### src/rtl/pwm_cmp_unit_pkg.sv
`default_nettype none
// ============================================================================
// Module      : pwm_cmp_unit_pkg
// Description : Shared definitions for the compare/PWM stage that sits behind
//               the N-bit universal counter: count boundaries and the encoding
//               of the compare-update mode, plus the update-event helper.
// Contents    : CNT_W       default counter/compare width
//               MAX_COUNT   terminal count of the counter (2**CNT_W-1)
//               MIN_COUNT   bottom count of the counter (0)
//               UPD_EDGE    upd_mode value: update at min only
//               UPD_CENTER  upd_mode value: update at min or max
//               upd_event() period-boundary detector
// Revision    : 1.0  initial release
// ============================================================================
package pwm_cmp_unit_pkg;

  localparam int CNT_W = 4;

  localparam logic [CNT_W-1:0] MAX_COUNT = {CNT_W{1'b1}};
  localparam logic [CNT_W-1:0] MIN_COUNT = '0;

  localparam logic UPD_EDGE   = 1'b0;
  localparam logic UPD_CENTER = 1'b1;

  // A period boundary is only real when the counter is actually stepping;
  // a paused counter sitting on min/max must not keep triggering transfers.
  function automatic logic upd_event(input logic en,
                                     input logic min_tick,
                                     input logic max_tick,
                                     input logic mode);
    return en & (min_tick | ((mode == UPD_CENTER) & max_tick));
  endfunction

endpackage

`default_nettype wire

### src/rtl/pwm_cmp_unit_cmp_shadow_reg.sv
`default_nettype none
// ============================================================================
// Module      : cmp_shadow_reg
// Description : Double-buffered compare register. Software writes land in a
//               buffer at any time; the buffered value is moved into the
//               active compare register only at a period boundary so the PWM
//               output never changes shape mid-period.
// Ports       : clk         system clock, rising edge
//               n_reset     synchronous active-low reset
//               cnt_en      counter enable
//               max_tick    counter at MAX_COUNT
//               min_tick    counter at MIN_COUNT
//               upd_mode    UPD_EDGE / UPD_CENTER
//               cmp_wr      buffer write strobe
//               cmp_din     value to buffer
//               cmp_active  compare value currently in use
//               pending     buffer holds a value not yet transferred
// Revision    : 1.0  initial release
// ============================================================================
module cmp_shadow_reg
  import pwm_cmp_unit_pkg::*;
#(
  parameter int N = CNT_W
) (
  input  logic         clk,
  input  logic         n_reset,
  input  logic         cnt_en,
  input  logic         max_tick,
  input  logic         min_tick,
  input  logic         upd_mode,
  input  logic         cmp_wr,
  input  logic [N-1:0] cmp_din,
  output logic [N-1:0] cmp_active,
  output logic         pending
);

  logic [N-1:0] r_cmp_buf;
  logic [N-1:0] r_cmp_active;
  logic         r_pending;
  logic         w_upd_evt;

  assign w_upd_evt = upd_event(cnt_en, min_tick, max_tick, upd_mode);

  // On a write that collides with a boundary, the transfer uses the buffer
  // contents from before the write, and the new write stays pending for the
  // following boundary. Non-blocking semantics give exactly that ordering.
  always_ff @(posedge clk) begin
    if (!n_reset) begin
      r_cmp_buf    <= '0;
      r_cmp_active <= '0;
      r_pending    <= 1'b0;
    end else begin
      if (w_upd_evt && r_pending) begin
        r_cmp_active <= r_cmp_buf;
      end

      if (cmp_wr) begin
        r_cmp_buf <= cmp_din;
        r_pending <= 1'b1;
      end else if (w_upd_evt) begin
        r_pending <= 1'b0;
      end
    end
  end

  assign cmp_active = r_cmp_active;
  assign pending    = r_pending;

endmodule

`default_nettype wire

### src/rtl/pwm_cmp_unit.sv
`default_nettype none
// ============================================================================
// Module      : pwm_cmp_unit
// Description : Compare/PWM stage fed by the N-bit universal counter. Compares
//               the counter value against a double-buffered compare value and
//               produces a registered PWM output, a one-cycle match strobe and
//               a sticky match interrupt with overrun detection.
// Ports       : clk         system clock, rising edge
//               n_reset     synchronous active-low reset
//               cnt_q       counter value
//               cnt_en      counter enable (same as the counter's en)
//               max_tick    counter at 2^N-1
//               min_tick    counter at 0
//               cmp_wr      compare buffer write strobe
//               cmp_din     compare value to buffer
//               upd_mode    0: update at min, 1: update at min or max
//               out_pol     0: active-high PWM, 1: inverted
//               irq_ack     clears irq and ovr
//               pwm_out     registered PWM
//               cmp_match   one-cycle match strobe
//               irq         sticky match interrupt
//               ovr         sticky overrun (match while irq already set)
//               cmp_active  compare value in use
//               pending     buffer holds an untransferred value
// Revision    : 1.0  initial release
// ============================================================================
module pwm_cmp_unit
  import pwm_cmp_unit_pkg::*;
#(
  parameter int N = CNT_W
) (
  input  logic         clk,
  input  logic         n_reset,
  input  logic [N-1:0] cnt_q,
  input  logic         cnt_en,
  input  logic         max_tick,
  input  logic         min_tick,
  input  logic         cmp_wr,
  input  logic [N-1:0] cmp_din,
  input  logic         upd_mode,
  input  logic         out_pol,
  input  logic         irq_ack,
  output logic         pwm_out,
  output logic         cmp_match,
  output logic         irq,
  output logic         ovr,
  output logic [N-1:0] cmp_active,
  output logic         pending
);

  logic [N-1:0] w_cmp_active;
  logic         w_hit;
  logic         w_below;

  logic         r_pwm;
  logic         r_match;
  logic         r_irq;
  logic         r_ovr;

  cmp_shadow_reg #(
    .N (N)
  ) u_shadow (
    .clk        (clk),
    .n_reset    (n_reset),
    .cnt_en     (cnt_en),
    .max_tick   (max_tick),
    .min_tick   (min_tick),
    .upd_mode   (upd_mode),
    .cmp_wr     (cmp_wr),
    .cmp_din    (cmp_din),
    .cmp_active (w_cmp_active),
    .pending    (pending)
  );

  // The compare always sees the active value from before any same-edge
  // transfer. Gating with cnt_en keeps a paused counter from re-firing.
  assign w_hit   = cnt_en & (cnt_q == w_cmp_active);

  // Level comparison: works unchanged for up and down counting. A compare
  // value of 0 gives 0% duty; 2^N-1 leaves only the top count inactive.
  assign w_below = (cnt_q < w_cmp_active);

  always_ff @(posedge clk) begin
    if (!n_reset) begin
      r_pwm   <= 1'b0;
      r_match <= 1'b0;
      r_irq   <= 1'b0;
      r_ovr   <= 1'b0;
    end else begin
      r_pwm   <= w_below ^ out_pol;
      r_match <= w_hit;

      // A new match always wins over an acknowledge in the same cycle so
      // that no event can be silently dropped.
      if (w_hit) begin
        r_irq <= 1'b1;
      end else if (irq_ack) begin
        r_irq <= 1'b0;
      end

      // Overrun: a match arrives while the previous one is still flagged.
      if (w_hit && r_irq) begin
        r_ovr <= 1'b1;
      end else if (irq_ack) begin
        r_ovr <= 1'b0;
      end
    end
  end

  assign pwm_out    = r_pwm;
  assign cmp_match  = r_match;
  assign irq        = r_irq;
  assign ovr        = r_ovr;
  assign cmp_active = w_cmp_active;

endmodule

`default_nettype wire

### config.mk
export PLATFORM = ihp-sg13g2
export DESIGN_NAME = pwm_cmp_unit
export DESIGN_NICKNAME = d
export VERILOG_FILES = /design/src/rtl/pwm_cmp_unit_pkg.sv /design/src/rtl/pwm_cmp_unit_cmp_shadow_reg.sv /design/src/rtl/pwm_cmp_unit.sv
export SDC_FILE = /design/constraint.sdc
export NUM_CORES = 1
export LEC_CHECK = 0
export BUFFER_PORTS_ARGS = -buffer_cell sg13g2_buf_2
export CORE_MARGIN = 20
export CORE_UTILIZATION = 30
export CTS_BUF_LIST = sg13g2_buf_4 sg13g2_buf_8 sg13g2_buf_16
export DETAILED_ROUTE_END_ITERATION = 7
export SLEW_MARGIN = 20
export SYNTH_ARGS = -nofsm -noshare
export SYNTH_HDL_FRONTEND = slang
export SYNTH_HIERARCHICAL = 1
export SYNTH_SLANG_ARGS = --single-unit
### constraint.sdc
create_clock -name clk -period 0.9 [get_ports clk]
set_clock_uncertainty 0.1 [all_clocks]
set_input_delay 0.18 -clock clk [delete_from_list [all_inputs] [get_ports clk]]
set_output_delay 0.18 -clock clk [all_outputs]
set_load 0.005 [all_outputs]
### ihp-sg13g2_excerpts/config.mk
# Excerpt of ihp-sg13g2/config.mk
# A value set with ?= is a default, which the design's own settings replace.
export DONT_USE_CELLS += \
sg13g2_lgcp_1 \
sg13g2_sighold \
sg13g2_slgcp_1 \
sg13g2_dfrbp_2
export IO_PLACER_V ?= Metal2
export IO_PLACER_H ?= Metal3
export CORE_MARGIN ?= 17.5
export PLACE_DENSITY ?= 0.65
export MIN_ROUTING_LAYER    ?= Metal2
export MAX_ROUTING_LAYER    ?= Metal5
### ihp-sg13g2_excerpts/tech.lef
# Excerpt of ihp-sg13g2/lef/sg13g2_tech.lef
LAYER Metal2
  TYPE ROUTING ;
  DIRECTION VERTICAL ;
  PITCH 0.48 ;
  WIDTH 0.20 ;
END Metal2
LAYER Metal3
  TYPE ROUTING ;
  DIRECTION HORIZONTAL ;
  PITCH 0.42 ;
  WIDTH 0.20 ;
END Metal3
LAYER Metal4
  TYPE ROUTING ;
  DIRECTION VERTICAL ;
  PITCH 0.48 ;
  WIDTH 0.20 ;
END Metal4
LAYER Metal5
  TYPE ROUTING ;
  DIRECTION HORIZONTAL ;
  PITCH 0.42 ;
  WIDTH 0.20 ;
END Metal5
# Excerpt of ihp-sg13g2/lef/sg13g2_stdcell.lef
SITE CoreSite
  CLASS CORE ;
  SIZE 0.48 BY 3.78 ;
END CoreSite
### ihp-sg13g2_excerpts/setRC.tcl
# Excerpt of ihp-sg13g2/setRC.tcl
# Resistance in kohm and capacitance in pF, per um of wire. Final timing uses extracted values instead.
set_layer_rc -layer Metal2 -resistance 2.53519E-03 -capacitance 1.69121E-04
set_layer_rc -layer Metal3 -resistance 1.54329E-03 -capacitance 1.82832E-04
set_layer_rc -layer Metal4 -resistance 6.31424E-04 -capacitance 1.66454E-04
set_layer_rc -layer Metal5 -resistance 6.84051E-04 -capacitance 8.57431E-05
set_wire_rc -signal -resistance 2.07259E-03 -capacitance 1.73072E-04
set_wire_rc -clock -resistance 2.48603E-03 -capacitance 1.44812E-04
### ihp-sg13g2_excerpts/cells.lib
/* Parts of the Liberty data used for synthesis and timing (excerpt, values as in the source). It
   holds, for a selection of cell families, the type with the most instances after synthesis of the
   first run. Some cells of the worst setup path after synthesis of the first run are included. Some
   of that path's arcs have their delay table, with only the index points near the path's slews and
   loads. Of an arc's conditions, only those that set its delay on the path are kept. Other cells,
   attributes and tables are omitted. */
/* ihp-sg13g2/lib/sg13g2_stdcell_typ_1p20V_25C.lib */
library (sg13g2_stdcell_typ_1p20V_25C) {
  delay_model : table_lookup;
  capacitive_load_unit (1,pf);
  leakage_power_unit : "1pW";
  time_unit : "1ns";
  voltage_unit : "1V";
  input_threshold_pct_fall : 50;
  input_threshold_pct_rise : 50;
  nom_temperature : 25;
  nom_voltage : 1.2;
  output_threshold_pct_fall : 50;
  output_threshold_pct_rise : 50;
  slew_lower_threshold_pct_fall : 20;
  slew_lower_threshold_pct_rise : 20;
  slew_upper_threshold_pct_fall : 80;
  slew_upper_threshold_pct_rise : 80;
  operating_conditions (sg13g2_stdcell_typ_1p20V_25C) {
    process : 1;
    temperature : 25;
    voltage : 1.2;
  }
  lu_table_template (TIMING_DELAY_7x7ds1) {
    variable_1 : input_net_transition;
    variable_2 : total_output_net_capacitance;
  }
  cell (sg13g2_a21o_1) {
    area : 12.7008;
    cell_leakage_power : 158.296;
    pin (X) {
      direction : "output";
      function : "((A1*A2)+B1)";
    }
    pin (A1) {
      direction : "input";
      capacitance : 0.00271758;
    }
    pin (A2) {
      direction : "input";
      capacitance : 0.00280734;
    }
    pin (B1) {
      direction : "input";
      capacitance : 0.00263163;
    }
  }
  cell (sg13g2_a221oi_1) {
    area : 14.5152;
    pin (Y) {
      direction : "output";
      function : "!((A1*A2)+(B1*B2)+C1)";
      timing () {
        related_pin : "B1";
        timing_sense : negative_unate;
        timing_type : combinational;
        when : "(A1 * !A2 * B2 * !C1)";
        cell_rise (TIMING_DELAY_7x7ds1) {
          index_1 ("0.0186, 0.0966");
          index_2 ("0.001, 0.0234");
          values ( \
            "0.0954356, 0.296232", \
            "0.122105, 0.32595" \
          );
        }
      }
    }
    pin (A1) {
      direction : "input";
      capacitance : 0.00296655;
    }
    pin (A2) {
      direction : "input";
      capacitance : 0.00300247;
    }
    pin (B1) {
      direction : "input";
      capacitance : 0.00292453;
    }
    pin (B2) {
      direction : "input";
      capacitance : 0.00302059;
    }
    pin (C1) {
      direction : "input";
      capacitance : 0.0028559;
    }
  }
  cell (sg13g2_and2_1) {
    area : 9.072;
    cell_leakage_power : 137.61;
    pin (X) {
      direction : "output";
      function : "(A*B)";
    }
    pin (A) {
      direction : "input";
      capacitance : 0.00254256;
    }
    pin (B) {
      direction : "input";
      capacitance : 0.00253612;
    }
  }
  cell (sg13g2_dfrbpq_1) {
    area : 48.9888;
    cell_leakage_power : 510.516;
    pin (Q) {
      direction : "output";
      function : "IQ";
      timing () {
        related_pin : "CLK";
        timing_sense : non_unate;
        timing_type : rising_edge;
        cell_rise (TIMING_DELAY_7x7ds1) {
          index_1 ("0.0186, 0.0966");
          index_2 ("0.001, 0.0234");
          values ( \
            "0.156312, 0.221556", \
            "0.193883, 0.259702" \
          );
        }
      }
    }
    pin (CLK) {
      direction : "input";
      capacitance : 0.00276968;
    }
    pin (D) {
      direction : "input";
      capacitance : 0.00141962;
    }
    pin (RESET_B) {
      direction : "input";
      capacitance : 0.00508666;
    }
    ff (IQ,IQN) {
      clear : "RESET_B'";
      clocked_on : "CLK";
      next_state : "D";
    }
  }
  cell (sg13g2_mux2_1) {
    area : 18.144;
    cell_leakage_power : 246.339;
    pin (X) {
      direction : "output";
      function : "(!S*A0)+(S*A1)";
      timing () {
        related_pin : "S";
        timing_sense : negative_unate;
        timing_type : combinational;
        when : "(A0 * !A1)";
        cell_fall (TIMING_DELAY_7x7ds1) {
          index_1 ("0.0186, 0.0966, 0.174");
          index_2 ("0.001, 0.0234");
          values ( \
            "0.138607, 0.204684", \
            "0.171992, 0.237997", \
            "0.193266, 0.259153" \
          );
        }
      }
    }
    pin (A0) {
      direction : "input";
      capacitance : 0.00278055;
    }
    pin (A1) {
      direction : "input";
      capacitance : 0.00288461;
    }
    pin (S) {
      direction : "input";
      capacitance : 0.00505031;
    }
  }
  cell (sg13g2_nor2b_1) {
    area : 9.072;
    cell_leakage_power : 130.258;
    pin (Y) {
      direction : "output";
      function : "!(A+!B_N)";
    }
    pin (A) {
      direction : "input";
      capacitance : 0.00292348;
    }
    pin (B_N) {
      direction : "input";
      capacitance : 0.00226593;
    }
  }
  cell (sg13g2_nor4_2) {
    area : 21.7728;
    pin (Y) {
      direction : "output";
      function : "!(A+B+C+D)";
      timing () {
        related_pin : "A";
        timing_sense : negative_unate;
        timing_type : combinational;
        cell_fall (TIMING_DELAY_7x7ds1) {
          index_1 ("0.0186, 0.0966");
          index_2 ("0.001, 0.0468");
          values ( \
            "0.0276348, 0.0841821", \
            "0.0613894, 0.131976" \
          );
        }
      }
    }
    pin (A) {
      direction : "input";
      capacitance : 0.00575888;
    }
    pin (B) {
      direction : "input";
      capacitance : 0.00571716;
    }
    pin (C) {
      direction : "input";
      capacitance : 0.00567206;
    }
    pin (D) {
      direction : "input";
      capacitance : 0.00553397;
    }
  }
  cell (sg13g2_xor2_1) {
    area : 14.5152;
    pin (X) {
      direction : "output";
      function : "(A^B)";
      timing () {
        related_pin : "A";
        timing_sense : positive_unate;
        timing_type : combinational;
        when : "!B";
        cell_rise (TIMING_DELAY_7x7ds1) {
          index_1 ("0.0186, 0.0966");
          index_2 ("0.001, 0.0234");
          values ( \
            "0.0718354, 0.20564", \
            "0.108702, 0.241829" \
          );
        }
      }
    }
    pin (A) {
      direction : "input";
      capacitance : 0.00574527;
    }
    pin (B) {
      direction : "input";
      capacitance : 0.00513561;
    }
  }
}
# After elaboration in Yosys (flattened, before gate mapping)
# Index checks and enable logic that the tools add are counted.
[classes]
eq_ne = 1
bitwise = 5
reduce_logical = 5
muxes = 5
order_cmp = 1
[ops]
columns = ["operator", "count"]
rows = [
  ["2-bit nonzero test", 3],
  ["1-bit two-way mux", 5],
  ["4-bit == test", 1],
  ["4-bit less-than comparator", 1],
  ["1-bit AND", 3],
  ["1-bit logical AND", 2],
  ["1-bit bitwise OR", 1],
  ["1-bit XOR", 1],
]
[totals]
register_bits = 13
output_inout_bits = 9
elab_cells = 24
inputBits = 17

# Depth between registers and ports, before layout
# Gate-level depths: netlist of the first run.
[depth]
depth_word = 5
depth_mapped = 4
ltp_nobuf = 4

# Modules after synthesis
# The synthesis of the first run kept the hierarchy.
[by_module_without_submodules]
columns = ["mod", "n_inst", "seq_area_each_um2", "area_each_um2", "cells_per_inst"]
rows = [
  ["cmp_shadow_reg", 1, 440.9, 776.6, 37],
  ["pwm_cmp_unit", 1, 196.0, 448.2, 26],
]

# Worst setup path after synthesis of the first run
# No wires, ideal clock.
[synth_timing]
kind = "register to register"
start = "register u_shadow.r_cmp_active[3], in the netlist u_shadow/cmp_active[3]"
end = "register r_pwm, in the netlist pwm_out"
required_ns = 0.678
t_arrival_ns = 0.702
setup_slack_ns = -0.024
path_stages_with_launch = 5
n_path_buf = 0
cell_sequence = "dfrbpq_1 > xor2_1 > nor4_2 > a221oi_1 > mux2_1"
[synth_via]
elab_chain_cells = 2
[synth_lines]
columns = ["item", "line_no", "rtl"]
rows = [
  ["start, declared", "pwm_cmp_unit_cmp_shadow_reg.sv:38", "logic [N-1:0] r_cmp_active;"],
  ["start signal, assigned", "pwm_cmp_unit_cmp_shadow_reg.sv:54", "r_cmp_active <= r_cmp_buf;"],
  ["4-bit less-than comparator", "pwm_cmp_unit.sv:81", "assign w_below = (cnt_q < w_cmp_active);"],
  ["1-bit XOR", "pwm_cmp_unit.sv:90", "r_pwm <= w_below ^ out_pol;"],
  ["end signal, assigned", "pwm_cmp_unit.sv:90", ""],
  ["end, declared", "pwm_cmp_unit.sv:55", "logic r_pwm;"],
]
# No other way between the ends.
# A chain may end at the register's enable or synchronous reset.

# Final worst setup path of the first run
# Same ends and word-level chain as after synthesis.

# Cells and area after synthesis of the first run, for the excerpt's cell types
[synth_cell_usage]
columns = ["lib_cell", "count", "total_area_um2"]
rows = [
  ["and2_1", 14, 127.0],
  ["dfrbpq_1", 13, 636.9],
  ["mux2_1", 9, 163.3],
  ["nor2b_1", 5, 45.4],
  ["a21o_1", 3, 38.1],
  ["nor4_2", 1, 21.8],
  ["a221oi_1", 1, 14.5],
  ["xor2_1", 1, 14.5],
  ["types not in the excerpt (12)", 16, 163.3],
  ["total", 63, 1224.7],
]

# Cell delays on the worst setup path before layout of the first run
# No wires, ideal clock.
[synth_launch]
kind = "register to register"
launch_clk_at_ns = 0.0000
[synth_path_arcs]
columns = ["lib_cell", "arc", "edges", "input_transition_ns", "fanout", "load_pF", "arc_delay_ns"]
rows = [
  ["dfrbpq_1", "CLK to Q", "rise to rise", 0.0000, 4, 0.0163, 0.1918],
  ["xor2_1", "A to X", "rise to rise", 0.0759, 1, 0.0057, 0.1268],
  ["nor4_2", "A to Y", "rise to fall", 0.0784, 2, 0.0056, 0.0602],
  ["a221oi_1", "B1 to Y", "fall to rise", 0.0401, 1, 0.0051, 0.1396],
  ["mux2_1", "S to X", "rise to fall", 0.1343, 1, 0.0014, 0.1836],
]
[synth_path_end]
t_arrival_ns = 0.7022
required_ns = 0.6783
setup_slack_ns = -0.0238

==> results of run 1 <==
-- timing repair --
action                                  CTS  global route
cloned                                    0             0
setup buffers                             3             1
resized for setup                         0             2
endpoints found under the setup margin    3             4
hold buffers                              0             0
pin swaps                                 3             1
-- critical path, cell delays in order, from the launching register on --
cell,delay [ps]
dfrbpq_2,190
xor2_1,120
nor4_2,60
a221oi_1,160
mux2_1,190
-- per-stage QoR --
step / hold WS, ps / instances
global placement: 212.3 / 107
global route: 101.7 / 114
CTS: 97.91 / 114
finish: 100.3 / 114
detailed placement: 217.2 / 107
floorplan: 184.8 / 74
-- cells by family (layout without fill, tap and decap cells) --
logic type                after synthesis  in the layout  synth area share, %
AOI/OAI and AO/OA                       7              7                6.519
xor gates and xnor gates                2              2                2.370
buffers and inverters                   3             43                2.222
DFF                                    13             13                52.00
muxes                                   9              9                13.33
other                                   2             13                1.185
and+or+nand+nor                        27             27                22.37
-- cells in the mapped netlist --
master	instances	area, um2
dfrbpq_1	13	636.9
nand4_1	1	10.89
nand2b_1	2	18.14
a21oi_1	2	18.14
nand3b_1	1	12.70
and2_1	14	127.0
xor2_1	1	14.52
a221oi_1	1	14.52
xnor2_1	1	14.52
a21o_1	3	38.10
mux2_1	9	163.3
nor2b_1	5	45.36
inv_1	1	5.443
o21ai_1	1	9.072
tiehi	2	14.52
and3_1	1	12.70
buf_1	1	7.258
buf_4	1	14.52
nor4_2	1	21.77
nor2b_2	2	25.40
-- flip-flops by register name, summed over array words and instances (netlist names) --
register / flops
u_shadow/cmp_active: 4
u_shadow/r_cmp_buf: 4
cmp_match: 1
irq: 1
ovr: 1
pwm_out: 1
u_shadow/pending: 1
-- worst max-delay path by stage --
stage | start | endpoint | slack (ps) | cells after the start
CTS | u_shadow/cmp_active[1]$_SDFFE_PN0P_ | pwm_out$_SDFF_PN0_ | -50 | 4
global route | u_shadow/cmp_active[1]$_SDFFE_PN0P_ | pwm_out$_SDFF_PN0_ | -90 | 4
detailed placement | cnt_q[3] | pwm_out$_SDFF_PN0_ | -110 | 5
global placement | cnt_q[2] | pwm_out$_SDFF_PN0_ | -90 | 5
floorplan | u_shadow/cmp_active[3]$_SDFFE_PN0P_ | pwm_out$_SDFF_PN0_ | -9 | 4
finish | u_shadow/cmp_active[3]$_SDFFE_PN0P_ | pwm_out$_SDFF_PN0_ | -30 | 4
-- layout make-up --
type	instances	area, um2
fillers	240	2168
multi-input cells	45	549.8
clock buffers	3	43.55
flip-flops and latches	13	642.3
repair buffers	38	323.0
tie cells	13	94.35
clock inverters	1	5.443
inverters	1	5.443
-- layer usage --
metal | part of all wire [%] | wire [um]
Metal5 | 0 | 0
Metal4 | 1.1 | 23
Metal3 | 44 | 940
Metal2 | 55 | 1194
-- report_power, final --
part / total (mW) / internal, mW / switching (mW)
clock network: 0.246 / 0.126 / 0.120
registers: 0.809 / 0.803 / 0.00592
logic: 0.106 / 0.0637 / 0.0419
-- placed cells by master, fill, tap and decap left out, types with 2 or more instances in the layout --
master,instances
buf_1,12
a21o_1,3
inv_1,2
mux2_1,9
buf_4,3
dfrbpq_2,3
and2_1,14
nor2b_1,4
buf_2,26
nor2b_2,3
nand2b_1,2
tiehi,13
dfrbpq_1,10
a21oi_1,2
==> impl_metrics.csv, run 1 <==
group,metric,value,unit
grt,antenna_found_initial,0,
outcome,failed_checks,"setup timing",
timing,grt_setup_unrepaired,"true",
timing,fmax,1076,MHz
routing,first_iter_violations,27,
timing,post-route-min-period,929.3,ps
die,start_util,31.96,%
die,die_area,10790,um2
final_layout,utilization,43.42,%
clock_network,clk_path_buf_depth,2,
clock_network,cts_tree,"done",
die,tap_cells,0,
placement,dpl-instance-area,1589,um2
setup_path,crit_fanout,2,
clock_network,cts_max_level,1,
setup_path,critical_path_arrival,890,ps
yosys,syn_area_per_cell,19.44,um2
hold_path,hold_path_class,"in2reg",
clock_network,clock_latency,170,ps
clock_network,cts.clk_slew.worst_paths,50,ps
die,core.rowCount,16,
final_layout,area_growth,35.85,%
grt,grt_pass1_vias,557,
grt,grt_util_all_layers,3.012,%
die,die_h,103.9,um
timing,relSlewSlack,94.41,%
yosys,ys.warnings.count,4,
timing,slew_violations,0,
timing,final.period_utilization,103.3,%
setup_path,cp-start-kind,"flip-flop",
placement,pre_cts_slack,-107.9,ps
placement,dpl.hpwl,1834,um
outcome,status,"finished, violations left",
grt,grt_max_degree,9,
grt,grt.busiest_layer,"Metal2",
final_layout,nNetsFinal,132,
pwr,finalPower,1.160,mW
routing,viasPerCell,4.395,
placement,gp_congestion,0.4932,
grt,grtUsagemetal3,4.810,%
grt,use_metal2,7.605,%
timing,layout_setup_ws,-29.27,ps
yosys,ys_ff_latch,13,
setup_path,path_class,"reg2reg",
yosys,ys_seq_area_share,52.00,%
hold_path,hp-start,"cnt_en",
routing,vias,501,
setup_path,crit_path_end_kind,"flip-flop",
clock_network,clockRootBuffer,"buf_4",
final_layout,antennaDiodeCount,0,
timing,finalHoldViolations,0,
yosys,synth_area,1225,um2
routing,routed_wl,2158,um
routing,drc,0,
yosys,synth_cells,63,
timing,drv_fanout,0,
pwr,peakVddDrop,2.907,mV
grt,overflow,0,
setup_path,reg2reg_depth,4,
routing,wire_per_inst,18.93,um
timing,tightestPinTransition,140.1,ps
setup_path,cp.required,860,ps
die,die_w,103.9,um
die,coreArea,3832,um2
setup_path,regToRegSetupSlack,-30,ps
setup_path,rr_startpoint,"u_shadow/cmp_active[3]$_SDFFE_PN0P_",
routing,drt_first_pass_iters,3,
flow_run,max_cap_viol_count,0,
hold_path,holdPathEnd,"cmp_match$_SDFF_PN0_",
timing,tns,-39.57,ps
grt,grt_pass1_wl,3326,um
final_layout,drive_gt1_share,31.58,%
die,pin_count,26,
clock_network,clkSinkCount,13,
setup_path,r2r_end,"pwm_out$_SDFF_PN0_",
routing,ant_nets,0,
hold_path,min_path_cells,3,
timing,setup_violations,2,
yosys,yosysUniqueCellTypes,20,
placement,port_buffers,25,
grt,use_metal4,0,%
pwr,leakage,142.8,nW
clock_network,cts_buffers,3,
pwr,p_per_area,697.5,nW/um2
final_layout,post-route-cell-area,1664,um2
Power figures use the tool's default switching activity.
==> inputs of run 2 (changes only) <==
--- a/config.mk
+++ b/config.mk
@@ -6,7 +6,6 @@
 export NUM_CORES = 1
 export LEC_CHECK = 0
 export BUFFER_PORTS_ARGS = -buffer_cell sg13g2_buf_2
-export CORE_MARGIN = 20
 export CORE_UTILIZATION = 30
 export CTS_BUF_LIST = sg13g2_buf_4 sg13g2_buf_8 sg13g2_buf_16
 export DETAILED_ROUTE_END_ITERATION = 7
==> impl_metrics.csv, run 2 (synthesis gave the netlist of run 1 again) <==
group,metric,value,unit
setup_path,crit_chain,"nor2b_1, nor4_2, a221oi_1, mux2_1",
setup_path,crit_path_end_kind,"flip-flop",
clock_network,clk_path_buf_depth,2,
setup_path,cp-start-kind,"flip-flop",
die,die_h,98.90,um
routing,first_iter_violations,17,
die,die_w,98.90,um
timing,slew_violations,0,
routing,wire_per_inst,18.45,um
setup_path,cpLargestDelayFamily,"flip-flops",
final_layout,final_common_cell,"buf_2",
clock_network,cts_tree,"done",
final_layout,nNetsFinal,133,
clock_network,cts_hold_buf,0,
die,die_area,9780,um2
final_layout,final_cell_mix,"buf_2 (26), and2_1 (14), tiehi (13), buf_1 (13), dfrbpq_1 (10)",
setup_path,crit_fanout,4,
timing,tightestPinTransition,159.5,ps
timing,layout_setup_ws,-56.78,ps
setup_path,worst-path-buf-inv,0,
clock_network,clock_latency,170,ps
setup_path,cp_slowest_stage_delay,200,ps
grt,antenna_found_initial,0,
final_layout,area_growth,36.44,%
clock_network,cts.clk_slew.worst_paths,50,ps
timing,fmax,1045,MHz
pwr,finalPower,1.158,mW
routing,vias,500,
setup_path,critical_path_arrival,920,ps
die,tap_cells,0,
placement,port_buffers,25,
final_layout,drive_gt1_share,31.30,%
die,start_util,31.96,%
routing,routed_wl,2122,um
hold_path,hold_path_class,"in2reg",
timing,relSlewSlack,93.64,%
timing,drv_fanout,0,
clock_network,cts_max_level,1,
timing,grt_setup_unrepaired,"true",
outcome,failed_checks,"setup timing",
placement,gp_congestion,0.4873,
outcome,status,"finished, violations left",
grt,grt_pass1_wl,3376,um
setup_path,path_class,"reg2reg",
die,core.rowCount,16,
routing,drc,0,
timing,final.period_utilization,106.3,%
timing,post-route-min-period,956.8,ps
grt,grt_pass1_vias,553,
die,pin_count,26,
pwr,peakVddDrop,3.828,mV
routing,drt_first_pass_iters,4,
die,coreArea,3832,um2
timing,finalHoldViolations,0,
placement,dpl.hpwl,1807,um
grt,overflow,0,
pwr,p_per_area,693.1,nW/um2
final_layout,antennaDiodeCount,0,
routing,viasPerCell,4.348,
setup_path,cpMaxStageDelayCell,"dfrbpq_2",
setup_path,cp.required,860,ps
grt,grt_util_all_layers,3.242,%
clock_network,cts_buffers,3,
timing,setup_violations,2,
clock_network,clockRootBuffer,"buf_4",
placement,pre_cts_slack,-125.4,ps
grt,grt_max_degree,9,
flow_run,max_cap_viol_count,0,
pwr,leakage,141.3,nW
routing,ant_nets,0,
clock_network,clkSinkCount,13,
## run 2: cell count changes in the layout (fill, tap and decap cells not counted)
cell / change
buf_1: +1
## run 2: power breakdown
| part | switching [mW] | internal [mW] |
|---|---|---|
| clock | 0.117 | 0.126 |
| combinational | 0.0424 | 0.0638 |
| sequential | 0.00637 | 0.803 |
## run 2: layout make-up
class                   instances  area (um2)
repair buffers                 39       330.2
fillers                       243        2161
clock buffers                   3       43.55
clock inverters                 1       5.443
tie cells                      13       94.35
flip-flops and latches         13       642.3
inverters                       1       5.443
multi-input cells              45       549.8
## run 2: final timing paths
kind,startpoint,end,slack [ps],depth (start not counted)
setup reg to reg,u_shadow/cmp_active[1]$_SDFFE_PN0P_,pwm_out$_SDFF_PN0_,-60,4
setup / recovery,u_shadow/cmp_active[1]$_SDFFE_PN0P_,pwm_out$_SDFF_PN0_,-60,4
hold / removal,cnt_en,cmp_match$_SDFF_PN0_,110,3
hold reg to reg,irq$_SDFFE_PN0P_,ovr$_SDFFE_PN0P_,230,1
## run 2: metrics by stage
| stage | instances | hold slack [ps] | TNS [ps] | instance area (um2) | util (%) |
|---|---|---|---|---|---|
| finish | 115 | 108.6 | -78.79 | 1671 | 43.61 |
| global route | 115 | 109.4 | -264.1 | 1671 | 43.61 |
| CTS | 114 | 103.2 | -96.07 | 1662 | 43.37 |
| detailed placement | 109 | 218.6 | -416.6 | 1604 | 41.86 |
| global placement | 109 | 214.3 | -337.8 | 1604 | 41.86 |
| floorplan | 74 | 184.8 | -8.671 | 1312 | - |
## run 2: worst reg2reg max path: stages, from the launching register on
cell	delay, ps
dfrbpq_2	200
nor2b_1	120
nor4_2	60
a221oi_1	180
mux2_1	190
## run 2: layer usage
layer   track usage, %  wire [um]  up-vias
Metal1               -          -      312
Metal2           7.803       1155      188
Metal3           5.443        967        0
Metal4               0          0        0
Metal5               0          0        -
## run 2: repair_timing
| item | 4_1_cts | 5_1_grt |
|---|---|---|
| setup buffers | 1 | 2 |
| gates cloned | 0 | 0 |
| endpoints found under the hold margin | 0 | 0 |
| setup endpoints to repair | 3 | 3 |
| pin swaps | 3 | 4 |
| gates resized for setup | 1 | 1 |
==> inputs of run 3 (changes only) <==
==> constraint.sdc (replaced) <==
create_clock -name clk -period 1.2 [get_ports clk]
set_clock_uncertainty 0.1 [all_clocks]
set_input_delay 0.24 -clock clk [delete_from_list [all_inputs] [get_ports clk]]
set_output_delay 0.24 -clock clk [all_outputs]
set_load 0.005 [all_outputs]
==> impl_metrics.csv, run 3 (synthesis gave the netlist of run 1 again) <==
group,metric,value,unit
outcome,status,"complete, no violations",
final_layout,nNetsFinal,121,
clock_network,clk_path_buf_depth,2,
clock_network,cts_hold_buf,0,
final_layout,final_common_cell,"buf_2",
clock_network,cts.clk_slew.worst_paths,50,ps
routing,wl_metal2,1095,um
grt,grt_util_all_layers,3.341,%
final_layout,post-route-cell-area,1573,um2
timing,grt_setup_unrepaired,"false",
clock_network,cts_tree,"done",
timing,slew_violations,0,
die,core.rowCount,16,
grt,grt.busiest_layer,"Metal2",
routing,drt_first_pass_iters,3,
final_layout,nFillCells,249,
clock_network,clockRootBuffer,"buf_4",
hold_path,hold_path_class,"in2reg",
routing,drc,0,
grt,overflow,0,
flow_run,max_cap_viol_count,0,
die,die_area,9780,um2
die,die_w,98.90,um
timing,relSlewSlack,94.18,%
placement,gp_congestion,0.4991,
grt,grt_pass1_vias,552,
clock_network,ctsResizeCount,0,
setup_path,cpMaxStageDelayCell,"dfrbpq_1",
routing,metal4_length,5,um
final_layout,final_cell_mix,"buf_2 (25), and2_1 (14), dfrbpq_1 (13), tiehi (13), mux2_1 (9)",
clock_network,clkSinkCount,13,
clock_network,clock_latency,170,ps
timing,setup_violations,0,
setup_path,crit_path_end_kind,"flip-flop",
setup_path,crit_fanout,4,
final_layout,seq_area,636.9,um2
routing,vias,479,
clock_network,cts_setup_buffers,0,
pwr,leakage,147.4,nW
die,die_h,98.90,um
final_layout,multi_input_area,546.1,um2
pwr,peakVddDrop,4.314,mV
die,pin_count,26,
placement,pre_cts_slack,135.0,ps
routing,routed_wl,2137,um
die,start_util,31.96,%
die,coreArea,3832,um2
routing,wl_metal3,1036,um
routing,wire_per_inst,20.75,um
placement,dpl.hpwl,1796,um
timing,tns,0,ps
timing,fin_hold_ws,155.6,ps
timing,final.period_utilization,81.29,%
setup_path,cp_slowest_stage_delay,210,ps
routing,viasPerCell,4.650,
grt,grt_pass1_wl,3391,um
setup_path,cp.required,1160,ps
pwr,p_per_area,550.9,nW/um2
grt,grtUsagemetal3,5.711,%
setup_path,cp-start-kind,"flip-flop",
final_layout,antennaDiodeCount,0,
timing,drv_fanout,0,
clock_network,cts_buffers,3,
final_layout,area_growth,28.44,%
grt,use_metal2,7.906,%
timing,fmax,1025,MHz
timing,finalHoldViolations,0,
setup_path,path_class,"reg2reg",
grt,use_metal4,0,%
placement,dpl-instance-area,1524,um2
placement,port_buffers,25,
final_layout,drive_gt1_share,30.10,%
grt,antenna_found_initial,0,
grt,grt_max_degree,9,
setup_path,critical_path_arrival,940,ps
timing,layout_setup_ws,224.6,ps
timing,post-route-min-period,975.4,ps
die,tap_cells,0,
clock_network,cts_max_level,1,
routing,ant_nets,0,
setup_path,crit_chain,"nand2b_1, nand3b_1, a221oi_1, mux2_1",
routing,first_iter_violations,26,
timing,tightestPinTransition,146.0,ps
-- run 3: power by group --
part	internal [mW]	total [mW]	switching [mW]
combinational	0.0449	0.0753	0.0304
clock	0.0947	0.185	0.0902
sequential	0.601	0.606	0.00485
total	0.741	0.867	0.125
-- run 3: cell type report --
| cell class | instances | area share, % |
|---|---|---|
| Clock buffer | 3 | 2.768 |
| Clock inverter | 1 | 0.3460 |
| Inverter | 1 | 0.3460 |
| Multi-Input combinational cell | 45 | 34.72 |
| Sequential cell | 13 | 40.48 |
| Tie cell | 13 | 5.998 |
| Timing Repair Buffer | 27 | 15.34 |
-- run 3: critical path: cells and delay by family, from the launching register on --
family / cells / cell delay (ps)
DFF: 1 / 210
and+or+nand+nor: 2 / 190
muxes: 1 / 190
AOI/OAI and AO/OA: 1 / 180
-- run 3: final timing paths --
kind / slack [ps] / startpoint / end / cells after the start
worst min-delay path: 160 / cnt_en / cmp_match$_SDFF_PN0_ / 3
worst max register to register: 220 / u_shadow/cmp_active[1]$_SDFFE_PN0P_ / pwm_out$_SDFF_PN0_ / 4
worst max-delay path: 220 / u_shadow/cmp_active[1]$_SDFFE_PN0P_ / pwm_out$_SDFF_PN0_ / 4
worst min register to register: 240 / u_shadow/pending$_SDFFE_PN0P_ / u_shadow/pending$_SDFFE_PN0P_ / 2
-- run 3: layer usage --
layer,vias to the layer above,part of all wire [%]
Metal2,185,51
Metal3,4,48
Metal1,290,-
Metal5,-,0
Metal4,0,0.23
-- run 3: metrics by stage --
step                total power, mW  cells  utilization, %
floorplan                    0.6563     74               -
global placement             0.6876     99           39.77
detailed placement           0.6898     99           39.77
CTS                          0.8761    103           41.05
global route                 0.9041    103           41.05
finish                       0.8665    103           41.05
